==> config.mk <==
export PLATFORM = asap7
export DESIGN_NAME = eth_rx_fcs_check
export DESIGN_NICKNAME = d
export VERILOG_FILES = /design/src/rtl/eth_pkg.sv /design/src/rtl/crc32_d8_comb.sv /design/src/rtl/eth_rx_fcs_check.sv
export SDC_FILE = /design/constraint.sdc
export NUM_CORES = 1
export LEC_CHECK = 0
export ABC_AREA = 1
export BUFFER_PORTS_ARGS = -buffer_cell BUFx2_ASAP7_75t_R
export CORE_UTILIZATION = 52
export CORNER = BC
export DETAILED_ROUTE_END_ITERATION = 16
export PLACE_DENSITY_LB_ADDON = 0.15
export REMOVE_ABC_BUFFERS = 1
export SLEW_MARGIN = 10
export SYNTH_ARGS = -nofsm -noshare
export SYNTH_HDL_FRONTEND = slang
export SYNTH_SLANG_ARGS = --single-unit
==> constraint.sdc <==
# times in ps, capacitances in fF
create_clock -name clock -period 370 [get_ports clock]
set_input_delay 37 -clock clock [delete_from_list [all_inputs] [get_ports clock]]
set_output_delay 37 -clock clock [all_outputs]
set_load 1 [all_outputs]
==> src/rtl/eth_pkg.sv <==
// Shared definitions for the Ethernet receive FCS checker: FSM states,
// CRC-32 constants and the bit positions of the verdict error flags.
package eth_pkg;

    typedef enum logic [1:0] {
        IDLE     = 2'd0,
        PREAMBLE = 2'd1,
        DATA     = 2'd2,
        DROP     = 2'd3
    } eth_state_e;

    localparam logic [31:0] CRC_INIT    = 32'hFFFF_FFFF;
    localparam logic [31:0] CRC_RESIDUE = 32'hC704_DD7B;
    localparam logic [31:0] CRC_POLY    = 32'h04C1_1DB7;

    localparam logic [7:0] PREAMBLE_BYTE = 8'h55;
    localparam logic [7:0] SFD_BYTE      = 8'hD5;

    // err_flags bit positions: {oversize, runt, rx_er seen, CRC mismatch}
    localparam int ERR_CRC      = 0;
    localparam int ERR_RXER     = 1;
    localparam int ERR_RUNT     = 2;
    localparam int ERR_OVERSIZE = 3;

    // Holds back the trailing FCS so it never reaches the payload output
    localparam int BUF_DEPTH = 5;

endpackage

==> src/rtl/crc32_d8_comb.sv <==
// One-byte combinational CRC-32 step, register kept un-reflected and the
// byte consumed bit 0 first, matching serial Ethernet order.
module crc32_d8_comb
    import eth_pkg::*;
(
    input  logic [7:0]  data,
    input  logic [31:0] crc_in,
    output logic [31:0] crc_out
);

    logic [31:0] c;

    always_comb begin
        c = crc_in;
        for (int i = 0; i < 8; i++) begin
            if (c[31] ^ data[i]) begin
                c = {c[30:0], 1'b0} ^ CRC_POLY;
            end else begin
                c = {c[30:0], 1'b0};
            end
        end
        crc_out = c;
    end

endmodule

==> src/rtl/eth_rx_fcs_check.sv <==
// GMII receive path: strips preamble/SFD, forwards payload with the FCS
// removed, and reports a per-frame verdict (CRC, length, rx_er).
module eth_rx_fcs_check
    import eth_pkg::*;
#(
    parameter int MIN_LEN = 64,
    parameter int MAX_LEN = 1518
) (
    input  logic       clock,
    input  logic       reset,
    input  logic       rx_dv,
    input  logic       rx_er,
    input  logic [7:0] rx_data,
    output logic       out_valid,
    output logic [7:0] out_data,
    output logic       out_last,
    output logic       frame_done,
    output logic       frame_ok,
    output logic [3:0] err_flags,
    output eth_state_e debug_state
);

    localparam logic [10:0] MIN_W = 11'(MIN_LEN);
    localparam logic [10:0] MAX_W = 11'(MAX_LEN);
    localparam logic [10:0] BUF_W = 11'(BUF_DEPTH);
    localparam logic [2:0]  FULL  = 3'(BUF_DEPTH);

    eth_state_e  state_q, state_d;
    logic [31:0] crc_q, crc_next;
    logic [10:0] len_q, len_inc;
    logic [2:0]  cnt_q;
    logic [7:0]  buf_q [BUF_DEPTH];
    logic        er_q, oversize_q;
    logic        over_next;

    logic        emit_d, emit_last_d, done_d, ok_d;
    logic [3:0]  flags_d;

    crc32_d8_comb u_crc (
        .data    (rx_data),
        .crc_in  (crc_q),
        .crc_out (crc_next)
    );

    assign len_inc     = (len_q == 11'h7FF) ? len_q : len_q + 11'd1;
    assign over_next   = (len_inc > MAX_W);
    assign debug_state = state_q;

    always_ff @(posedge clock or posedge reset) begin
        if (reset) begin
            state_q <= IDLE;
        end else begin
            state_q <= state_d;
        end
    end

    always_comb begin
        state_d = state_q;
        case (state_q)
            IDLE: begin
                if (rx_dv) begin
                    state_d = (rx_data == PREAMBLE_BYTE) ? PREAMBLE : DROP;
                end
            end
            PREAMBLE: begin
                if (!rx_dv) begin
                    state_d = IDLE;
                end else if (rx_data == SFD_BYTE) begin
                    state_d = DATA;
                end else if (rx_data != PREAMBLE_BYTE) begin
                    state_d = DROP;
                end
            end
            DATA: begin
                if (!rx_dv) begin
                    state_d = IDLE;
                end else if (over_next) begin
                    state_d = DROP;
                end
            end
            DROP: begin
                if (!rx_dv) begin
                    state_d = IDLE;
                end
            end
            default: state_d = IDLE;
        endcase
    end

    // out_valid is a pure strobe: there is no ready, every flagged byte is taken.
    always_comb begin
        emit_d      = 1'b0;
        emit_last_d = 1'b0;
        done_d      = 1'b0;
        ok_d        = 1'b0;
        flags_d     = 4'b0000;
        case (state_q)
            DATA: begin
                if (rx_dv) begin
                    emit_d = (cnt_q == FULL) && !over_next;
                end else begin
                    emit_d                = (cnt_q == FULL);
                    emit_last_d           = (cnt_q == FULL);
                    done_d                = 1'b1;
                    flags_d[ERR_CRC]      = (crc_q != CRC_RESIDUE);
                    flags_d[ERR_RXER]     = er_q;
                    flags_d[ERR_RUNT]     = (len_q < MIN_W) || (len_q < BUF_W);
                    flags_d[ERR_OVERSIZE] = 1'b0;
                    ok_d                  = (flags_d == 4'b0000);
                end
            end
            DROP: begin
                if (!rx_dv && oversize_q) begin
                    done_d                = 1'b1;
                    flags_d[ERR_OVERSIZE] = 1'b1;
                    flags_d[ERR_RXER]     = er_q;
                end
            end
            default: ;
        endcase
    end

    always_ff @(posedge clock or posedge reset) begin
        if (reset) begin
            crc_q      <= CRC_INIT;
            len_q      <= '0;
            cnt_q      <= '0;
            er_q       <= 1'b0;
            oversize_q <= 1'b0;
            for (int i = 0; i < BUF_DEPTH; i++) begin
                buf_q[i] <= 8'h00;
            end
            out_valid  <= 1'b0;
            out_data   <= 8'h00;
            out_last   <= 1'b0;
            frame_done <= 1'b0;
            frame_ok   <= 1'b0;
            err_flags  <= 4'b0000;
        end else begin
            out_valid  <= emit_d;
            out_last   <= emit_last_d;
            frame_done <= done_d;
            frame_ok   <= ok_d;
            if (emit_d) begin
                out_data <= buf_q[0];
            end
            if (done_d) begin
                err_flags <= flags_d;
            end

            case (state_q)
                PREAMBLE: begin
                    if (rx_dv && rx_data == SFD_BYTE) begin
                        crc_q      <= CRC_INIT;
                        len_q      <= '0;
                        cnt_q      <= '0;
                        er_q       <= 1'b0;
                        oversize_q <= 1'b0;
                    end
                end
                DATA: begin
                    if (rx_dv) begin
                        crc_q <= crc_next;
                        len_q <= len_inc;
                        // Oldest byte sits in slot 0 once the buffer is full
                        for (int i = 0; i < BUF_DEPTH - 1; i++) begin
                            buf_q[i] <= buf_q[i+1];
                        end
                        buf_q[BUF_DEPTH-1] <= rx_data;
                        if (cnt_q != FULL) begin
                            cnt_q <= cnt_q + 3'd1;
                        end
                        if (rx_er) begin
                            er_q <= 1'b1;
                        end
                        if (over_next) begin
                            oversize_q <= 1'b1;
                        end
                    end else begin
                        cnt_q <= '0;
                    end
                end
                DROP: begin
                    if (!rx_dv) begin
                        oversize_q <= 1'b0;
                    end
                end
                default: ;
            endcase
        end
    end

endmodule

=== After elaboration in Yosys (flattened, before gate mapping) ===
Index checks and enable logic that the tools add are counted.

* Register bits after elaboration: 106
* Memories kept: 0
* Word-level logic and storage cells: 124
* RAM bits: 0
* Bits in latches: 0
* Output and inout port bits: 18
* Memory bits (read-only): 0
* Bits of input ports: 12

* $add $sub $neg: 2
* Reduce and logical (&&, ||, !) cells: 16
* Bitwise gates (word level): 16
* Divide/modulo/power cells: 0
* Eq/ne operators: 19
* Multiply operators: 0
* Shift-type cells: 0
* Order comparisons: 3
* Mux-type cells: 51

{| class="wikitable"
|+ Operators by type and width
! cell !! count
|-
| $mux W27 || 8
|-
| $not A14 Y14 || 8
|-
| $mux W32 || 2
|-
| $pmux W32 S2 || 1
|-
| $mux W11 || 3
|-
| $ne A32 B32 Y1 const B || 1
|-
| $pmux W11 S2 || 1
|-
| $mux W1 || 17
|-
| $mux W2 || 8
|-
| $mux W3 || 4
|-
| $ne A2 B2 Y1 const B || 6
|-
| $add A11 B1 Y11 const B || 1
|-
| $eq A11 B11 Y1 const B || 1
|-
| $gt A11 B11 Y1 const B || 1
|-
| $lt A11 B3 Y1 const B || 1
|-
| $lt A11 B7 Y1 const B || 1
|-
| $ne A3 B3 Y1 const B || 3
|-
| $eq A8 B7 Y1 const B || 1
|-
| $eq A8 B8 Y1 const B || 1
|-
| $ne A8 B7 Y1 const B || 1
|-
| $pmux W1 S2 || 4
|-
| $pmux W2 S4 || 1
|-
| $reduce_and A4 Y1 || 2
|-
| $xor A1 B1 Y1 || 8
|-
| other kinds (17) || 22
|}

=== Depth between registers and ports, before layout ===
Gate-level depths: netlist of run 1.

* Depth in word-level cells: 18
* Mapped depth: 14
* Mapped depth without buffers: 13

=== By module ===
Synthesis of run 1 repeated with hierarchy kept, for this count alone.

* Cells, all modules: 628
* Area, all modules: 93.516 µm²

{| class="wikitable"
|+ By module, submodules not included
! module !! sequential area each (µm²) !! area each (µm²) !! times used !! cells each
|-
| eth_rx_fcs_check || 40.182 || 77.959 || 1 || 511
|-
| crc32_d8_comb || 0.000 || 15.557 || 1 || 117
|}

=== Worst setup path before layout of run 1 ===
OpenSTA, ideal clock, no wires.

* Kind: flip-flop to flip-flop
* From: register len_q[1]
* To: register out_data[0]
* Clock period less this slack: 269.1 ps
* Stages on the path, launching flop included: 14
* Library setup time: 15.0 ps
* Arrival: 254.0 ps
* Setup slack: 100.9 ps
* Required time: 355.0 ps
* Path buffers: 1
* Cell sequence: DFFASRHQNx1 -> NOR2x2 -> NAND2x2 -> NOR2x2 -> NAND2x2 -> OAI21x1 -> NAND2x1 -> NOR3x1 -> AOI21x1 -> OAI21x1 -> AOI21x1 -> BUFx12f -> NAND2x2 -> NAND2x2

* Longest elaborated chain between the ends: 7
* Elaborated cells on any way between the ends: 8
* Classes of those cells: add/sub: 1; order compare: 1; eq/ne: 1; mux: 3; reduce/logical: 2

{| class="wikitable"
|+ Ends and longest elaborated chain
! element !! RTL line !! text
|-
| start, declared || eth_rx_fcs_check.sv:30 || <nowiki>logic [10:0] len_q, len_inc;</nowiki>
|-
| start signal, assigned || eth_rx_fcs_check.sv:164 || <nowiki>len_q <= len_inc;</nowiki>
|-
| $add A11 B1 Y11 / $eq A11 B11 Y1 (equally long branches) || eth_rx_fcs_check.sv:45 || <nowiki>assign len_inc = (len_q == 11'h7FF) ? len_q : len_q + 11'd1;</nowiki>
|-
| $mux W11 (*) || eth_rx_fcs_check.sv:45 ||
|-
| $gt A11 B11 Y1 (*) || eth_rx_fcs_check.sv:46 || <nowiki>assign over_next = (len_inc > MAX_W);</nowiki>
|-
| $logic_not A1 Y1 (*) || eth_rx_fcs_check.sv:100 || <nowiki>emit_d = (cnt_q == FULL) && !over_next;</nowiki>
|-
| $logic_and A1 B1 Y1 (*) || eth_rx_fcs_check.sv:100 ||
|-
| $mux W1 (*) || eth_rx_fcs_check.sv:99 || <nowiki>if (rx_dv) begin</nowiki>
|-
| $mux W1 (*) || eth_rx_fcs_check.sv:97 || <nowiki>case (state_q)</nowiki>
|-
| via emit_d || eth_rx_fcs_check.sv:36 || <nowiki>logic emit_d, emit_last_d, done_d, ok_d;</nowiki>
|-
| end signal, assigned || eth_rx_fcs_check.sv:145 || <nowiki>out_data <= buf_q[0];</nowiki>
|-
| end, declared || eth_rx_fcs_check.sv:15 || <nowiki>output logic [7:0] out_data,</nowiki>
|}

The timed path passes the listed nets; every way through them passes the cells marked *.
A chain may end at the register's enable or synchronous reset.

=== Worst setup path after layout of run 1 ===
* From: register len_q[1]
* To: register out_data[2]

* Longest elaborated chain between the ends: 7
* Elaborated cells on any way between the ends: 8
* Classes of those cells: add/sub: 1; order compare: 1; eq/ne: 1; mux: 3; reduce/logical: 2

{| class="wikitable"
|+ Ends and longest elaborated chain
! element !! RTL line
|-
| $add A11 B1 Y11 / $eq A11 B11 Y1 (equally long branches) || eth_rx_fcs_check.sv:45
|-
| $mux W11 (*) || eth_rx_fcs_check.sv:45
|-
| $gt A11 B11 Y1 (*) || eth_rx_fcs_check.sv:46
|-
| $logic_not A1 Y1 (*) || eth_rx_fcs_check.sv:100
|-
| $logic_and A1 B1 Y1 (*) || eth_rx_fcs_check.sv:100
|-
| $mux W1 (*) || eth_rx_fcs_check.sv:99
|-
| $mux W1 (*) || eth_rx_fcs_check.sv:97
|}

Every way passes the cells marked *; elsewhere a longest branch is shown, timed or not.

==> flow_summary.ini, run 1 <==
[worst_setup_path]
critPathMaxStageDelay_ps = 57
path_common_cell = NAND2x2
worst-path-max-fanout = 9
crit_type = flip-flop to flip-flop
critical_path.cell_chain = NOR2x2 -> NAND2x2 -> NOR2x2 -> NAND2x2 -> OAI21x1 -> NAND2x1 -> NOR3x1 -> AOI21x1 -> OAI21x1 -> AOI21x1 -> BUFx3 -> NAND2x2 -> NAND2x2
rrSetupSlack_ps = 66
slowest_stage = DFFASRHQNx1
cp-start-kind = flip-flop
r2r_end = out_data[2]
critPathRequiredTime_ps = 408
r2r-start = len_q[1]
r2r.worst_path.cells = 13
setup.worst_path.end_class = flip-flop
arrival_ps = 342

[layout]
drive_gt1_frac = 0.241
fin_cells = 836
insertedDiodeCount = 0
fin_nets = 747
area_growth_pct = 12.7

[sta]
final.setup.worst_slack_ps = 66.4
slew_headroom = 0.572
rsz0062_at_grt = false
worst_pin_slew_ps = 137
fin_setup_tns_ps = 0
setup_viol = 0
post-route-period-util = 0.821
skew_ps = 5.48
slew_violations = 0
finalHoldViolations = 0
max_freq_mhz = 3290
period_minus_slack_ps = 304

[yosys]
syn_inst = 596
ys_seq_area_frac = 0.454
avgSynthCellArea_um2 = 0.148
synth_largest_area_cell = DFFASRHQNx1
yosysWarningCount = 1
synth_top_area_frac = 0.454
synthTopCellsByCount = DFFASRHQNx1 (106), INVx1 (93), AO21x1 (69), NOR2x1 (57), XOR2x2 (44)
synthDistinctLibCells = 31
synthArstFlopShare = 1.00
synth_seq_cells = 106
synth_ff_type = DFFASRHQNx1
netlist_area_um2 = 88.5
synth.most_common_cell = DFFASRHQNx1
yosys-top-cells-area = DFFASRHQNx1 (45%), XOR2x2 (8.0%), AO21x1 (6.8%)

[clocking]
cts-htree-levels = 3
clkTransAtPathRegs_ps = 25
hold_buffers = 4
postCtsSetupRepairBufs = 0
cts_root_buf = BUFx4
cts-resized-gates = 0
cts_buffer_depth = 2
numCtsBuffers = 9
worstSkewPairLatency_ps = 53
tritoncts = built
cts.sinks = 106

[drt]
antenna_left = 0
drtIter0Drc = 144
via_count = 5557
wl_m2_um = 588
route.m4.wl_um = 118
drt-wirelength-per-cell_um = 1.84
vias_per_cell = 6.65
dr.pass1.iters = 4
wl_m3_um = 789
drc = 0
routed_wl_mm = 1.54

[min_path]
hold_depth = 2
hold_path.class = primary input to flip-flop
min-delay-start = rx_data[7]
hold_path_end = buf_q[7]

[grt]
grt_pass1_wl_mm = 2.51
grt_pass1_vias = 5178
grt_start_max_net_pins = 56
grt_overflow_total = 0
grtUsageTotal = 0.0858

[place]
hpwl_mm = 1.09
portBuffers = 29
gp_congestion = 0.558
placed_cells = 813
pre_cts_slack_ps = 73.4

[floorplanning]
rows = 48
die_width_um = 15.0
die_h_um = 15.0
num_io_pins = 30
start_util = 0.525
die_area_um2 = 226
coreArea_um2 = 169

[power_and_ir_drop]
power_density_nw_per_um2 = 24900
peakVddDrop_v = 0.00717
p_leak_nw = 48.3
p_total_mw = 2.48

[run]
cap_violations = 0

[run_status]
status = finished clean
## layout make-up
type / count / area, um^2
fillers: 898 / 68.9
multi-input cells: 373 / 42.4
flip-flops and latches: 106 / 40.2
tie cells: 106 / 4.64
inverters: 95 / 4.21
repair buffers: 44 / 3.50
well taps: 96 / 2.80
clock inverters: 7 / 1.15
clock buffers: 9 / 0.919
## power breakdown
part	switching, mW	internal [mW]	leakage, nW	total [mW]
combinational	0.767	0.735	34.9	1.50
sequential	0.127	0.617	12.1	0.745
clock	0.163	0.0752	1.26	0.238
total	1.06	1.43	48.3	2.48
## flip-flops by register name (all words and copies together), names as in the netlist
signal,count
buf_q,40
cnt_q,3
crc_q,32
debug_state,2
er_q,1
err_flags,4
frame_done,1
frame_ok,1
len_q,11
out_data,8
out_last,1
out_valid,1
oversize_q,1
## layout by cell type (no fill, tap or decap), types with 3 or more instances in the layout
cell,Yosys,routed
DFFASRHQNx1,106,106
TIEHIx1,1,106
INVx1,93,91
AO21x1,69,69
NOR2x1,57,57
XOR2x2,44,44
OAI21x1,37,37
BUFx2,20,36
NAND2x1,31,31
NAND2x2,18,18
XNOR2x2,14,14
AOI21x1,14,14
OA21x2,14,14
AOI22x1,13,13
AND2x2,12,12
BUFx4,0,9
AND3x1,8,8
OA22x2,7,7
AO22x1,6,6
AND5x1,6,6
AND4x1,5,5
BUFx3,0,5
INVx2,2,4
NOR2x2,4,4
NOR3x1,4,4
BUFx6f,0,3
## worst max path at each step
stage	slack, ps	to	startpoint	cells past startpoint
floorplan	-127	debug_state[0]	debug_state[1]	6
global placement	76	out_data[0]	len_q[1]	13
detailed placement	73	out_data[2]	len_q[1]	13
CTS	69	out_data[2]	len_q[1]	13
global route	56	out_data[4]	len_q[1]	13
finish	66	out_data[2]	len_q[1]	13
## layer usage
layer,share of wire,track usage
M2,0.38,0.200
M3,0.51,0.176
M4,0.077,0.0195
M5,0.025,0.0243
M6,0,0
M7,0,0
## worst max-delay path, delay by kind of cell, from the launching register on
kind | cells | cell delay (ps)
flops | 1 | 57
simple gates | 8 | 134
buf+inv | 1 | 30
compound gates | 4 | 58
## metrics by stage
stage / utilization / area [um^2] / hold slack (ps)
6_report: 0.591 / 99.8 / 4.66
5_1_grt: 0.591 / 99.8 / 1.23
4_1_cts: 0.590 / 99.5 / 0.401
3_5_place_dp: 0.576 / 97.2 / 38.1
3_3_place_gp: 0.576 / 97.2 / 37.6
2_1_floorplan: - / 91.4 / 36.8
## logic make-up (layout without fill, tap and decap cells)
group,count (synthesis),in the layout,synth area share
AO/OA/AOI/OAI,166,166,0.204
XOR/XNOR,58,58,0.105
buffers and inverters,116,155,0.0667
flip-flops,106,106,0.454
other,1,106,0.000494
AND/OR/NAND/NOR,149,149,0.170
Power figures use the tool's default switching activity.
==> run 2: changes to the inputs <==
--- a/config.mk
+++ b/config.mk
@@ -5,7 +5,7 @@
 export SDC_FILE = /design/constraint.sdc
 export NUM_CORES = 1
 export LEC_CHECK = 0
-export ABC_AREA = 1
+export ABC_AREA = 0
 export BUFFER_PORTS_ARGS = -buffer_cell BUFx2_ASAP7_75t_R
 export CORE_UTILIZATION = 52
 export CORNER = BC
==> constraint.sdc (replaced) <==
# times in ps, capacitances in fF
create_clock -name clock -period 300 [get_ports clock]
set_input_delay 30 -clock clock [delete_from_list [all_inputs] [get_ports clock]]
set_output_delay 30 -clock clock [all_outputs]
set_load 1 [all_outputs]
==> flow_summary.ini, run 2 <==
[run_status]
status = finished clean

[layout]
top_regs = buf_q (40), crc_q (32), len_q (11)
utilization = 0.600
insertedDiodeCount = 0
fin_nets = 652
drive_gt1_frac = 0.344
top_register = buf_q
fin_cells = 737
largest_reg_flops = 40
area_growth_pct = 13.0
layout_common_cells = DFFASRHQNx1 (106), TIEHIx1 (106), XNOR2x2 (61)

[grt]
grt_pass1_wl_mm = 2.23
grt_start_max_net_pins = 42
grt_pass1_vias = 4633
grtUsageTotal = 0.0809
grt_overflow_total = 0

[drt]
antenna_left = 0
drt-wirelength-per-cell_um = 1.84
wl_m2_um = 527
route.m4.wl_um = 79
dr.pass1.iters = 4
vias_per_cell = 6.72
drtIter0Drc = 105
wl_m3_um = 702
drc = 0
routed_wl_mm = 1.35
via_count = 4953

[worst_setup_path]
r2r.worst_path.cells = 7
crit_type = flip-flop to flip-flop
rrSetupSlack_ps = 16
r2r-start = len_q[3]
arrival_ps = 321
r2r_end = out_data[3]
setup.worst_path.end_class = flip-flop
cp-start-kind = flip-flop
critPathRequiredTime_ps = 338
worst-path-max-fanout = 17

[sta]
slew_headroom = 0.392
rsz0062_at_grt = false
final.setup.worst_slack_ps = 16.3
fin_setup_tns_ps = 0
worst_pin_slew_ps = 194
slew_violations = 0
max_freq_mhz = 3520
post-route-period-util = 0.946
period_minus_slack_ps = 284
finalHoldViolations = 0
setup_viol = 0
skew_ps = 3.83

[yosys]
yosysWarningCount = 1
synth.most_common_cell = DFFASRHQNx1
synthArstFlopShare = 1.00
synthTopCellsByCount = DFFASRHQNx1 (106), XNOR2x2 (61), INVx1 (46), AOI21x1 (38), AND2x2 (36)
synth_seq_cells = 106
synth_top_area_frac = 0.484
synthDistinctLibCells = 36
netlist_area_um2 = 83.0
synth_largest_area_cell = DFFASRHQNx1
avgSynthCellArea_um2 = 0.166
synth_ff_type = DFFASRHQNx1
ys_seq_area_frac = 0.484
yosys-top-cells-area = DFFASRHQNx1 (48%), XNOR2x2 (12%), AOI21x1 (5.3%)
syn_inst = 501

[power_and_ir_drop]
p_total_mw = 2.87
peakVddDrop_v = 0.0107
power_density_nw_per_um2 = 30600
p_leak_nw = 49.6

[min_path]
hold_depth = 4
hold_path.class = primary input to flip-flop
min-delay-start = rx_er
hold_path_end = er_q

[floorplanning]
die_h_um = 14.6
rows = 46
coreArea_um2 = 156
num_io_pins = 30
die_area_um2 = 214
die_width_um = 14.6
start_util = 0.531

[clocking]
worstSkewPairLatency_ps = 50
numCtsBuffers = 9
clkTransAtPathRegs_ps = 22
cts-htree-levels = 3
tritoncts = built
postCtsSetupRepairBufs = 0
cts_buffer_depth = 2
cts.sinks = 106
cts_root_buf = BUFx4

[place]
hpwl_um = 966
portBuffers = 29
gp_congestion = 0.576
pre_cts_slack_ps = 22.8
placed_cells = 713

[run]
cap_violations = 0
-- run 2: layout make-up --
class | count | area [um^2]
fill | 798 | 62.5
sequential | 106 | 40.2
multi-input combinational | 321 | 38.3
tie | 106 | 4.64
timing repair buffer | 50 | 4.13
tap | 92 | 2.68
inverter | 46 | 2.03
clock buffer | 12 | 1.46
clock inverter | 4 | 0.365
-- run 2: critical path, cell delays in order (launching register included) --
cell,delay (ps)
DFFASRHQNx1,56
OR5x1,55
OR4x2,41
AND3x1,16
OA31x2,20
OA211x2,42
NAND2x1,16
OA21x2,17
-- run 2: layer usage --
metal | track usage | share of wire
M2 | 0.187 | 0.39
M7 | 0 | 0
M5 | 0.0285 | 0.033
M6 | 0 | 0
M4 | 0.0143 | 0.058
M3 | 0.166 | 0.52
-- run 2: what timing repair did --
item                      CTS  global route
hold buffers                8             0
hold endpoints to repair    9             0
gates resized for setup     0             0
-- run 2: kinds of logic (layout without fill, tap and decap cells) --
family	Yosys count	after routing	synth area share
xor+xnor	73	73	0.141
simple gates	120	120	0.135
flops	106	106	0.484
compound gates	128	128	0.185
other cells	1	106	0.000527
buf+inv	73	112	0.0543
-- run 2: worst max-delay path by stage --
stage / slack [ps] / end / start / cells after the start
global route: 9 / out_data[3] / len_q[3] / 7
finish: 16 / out_data[3] / len_q[3] / 7
CTS: 19 / out_data[3] / len_q[3] / 7
detailed placement: 23 / out_data[5] / len_q[3] / 7
global placement: 28 / out_data[3] / len_q[3] / 7
floorplan: -42 / cnt_q[1] / debug_state[0] / 6
-- run 2: report_power, final --
group	leakage (nW)	internal [mW]	total (mW)	switching, mW
Combinational	35.5	1.06	1.67	0.612
Sequential	12.7	0.728	0.891	0.163
Clock	1.46	0.131	0.311	0.180
Total	49.6	1.92	2.87	0.955
-- run 2: metrics by stage --
stage               hold slack, ps  area [um^2]
floorplan                     28.8         85.1
global placement              38.6         91.4
detailed placement            38.5         91.4
CTS                           1.60         93.8
global route                  1.45         93.8
finish                        3.50         93.8
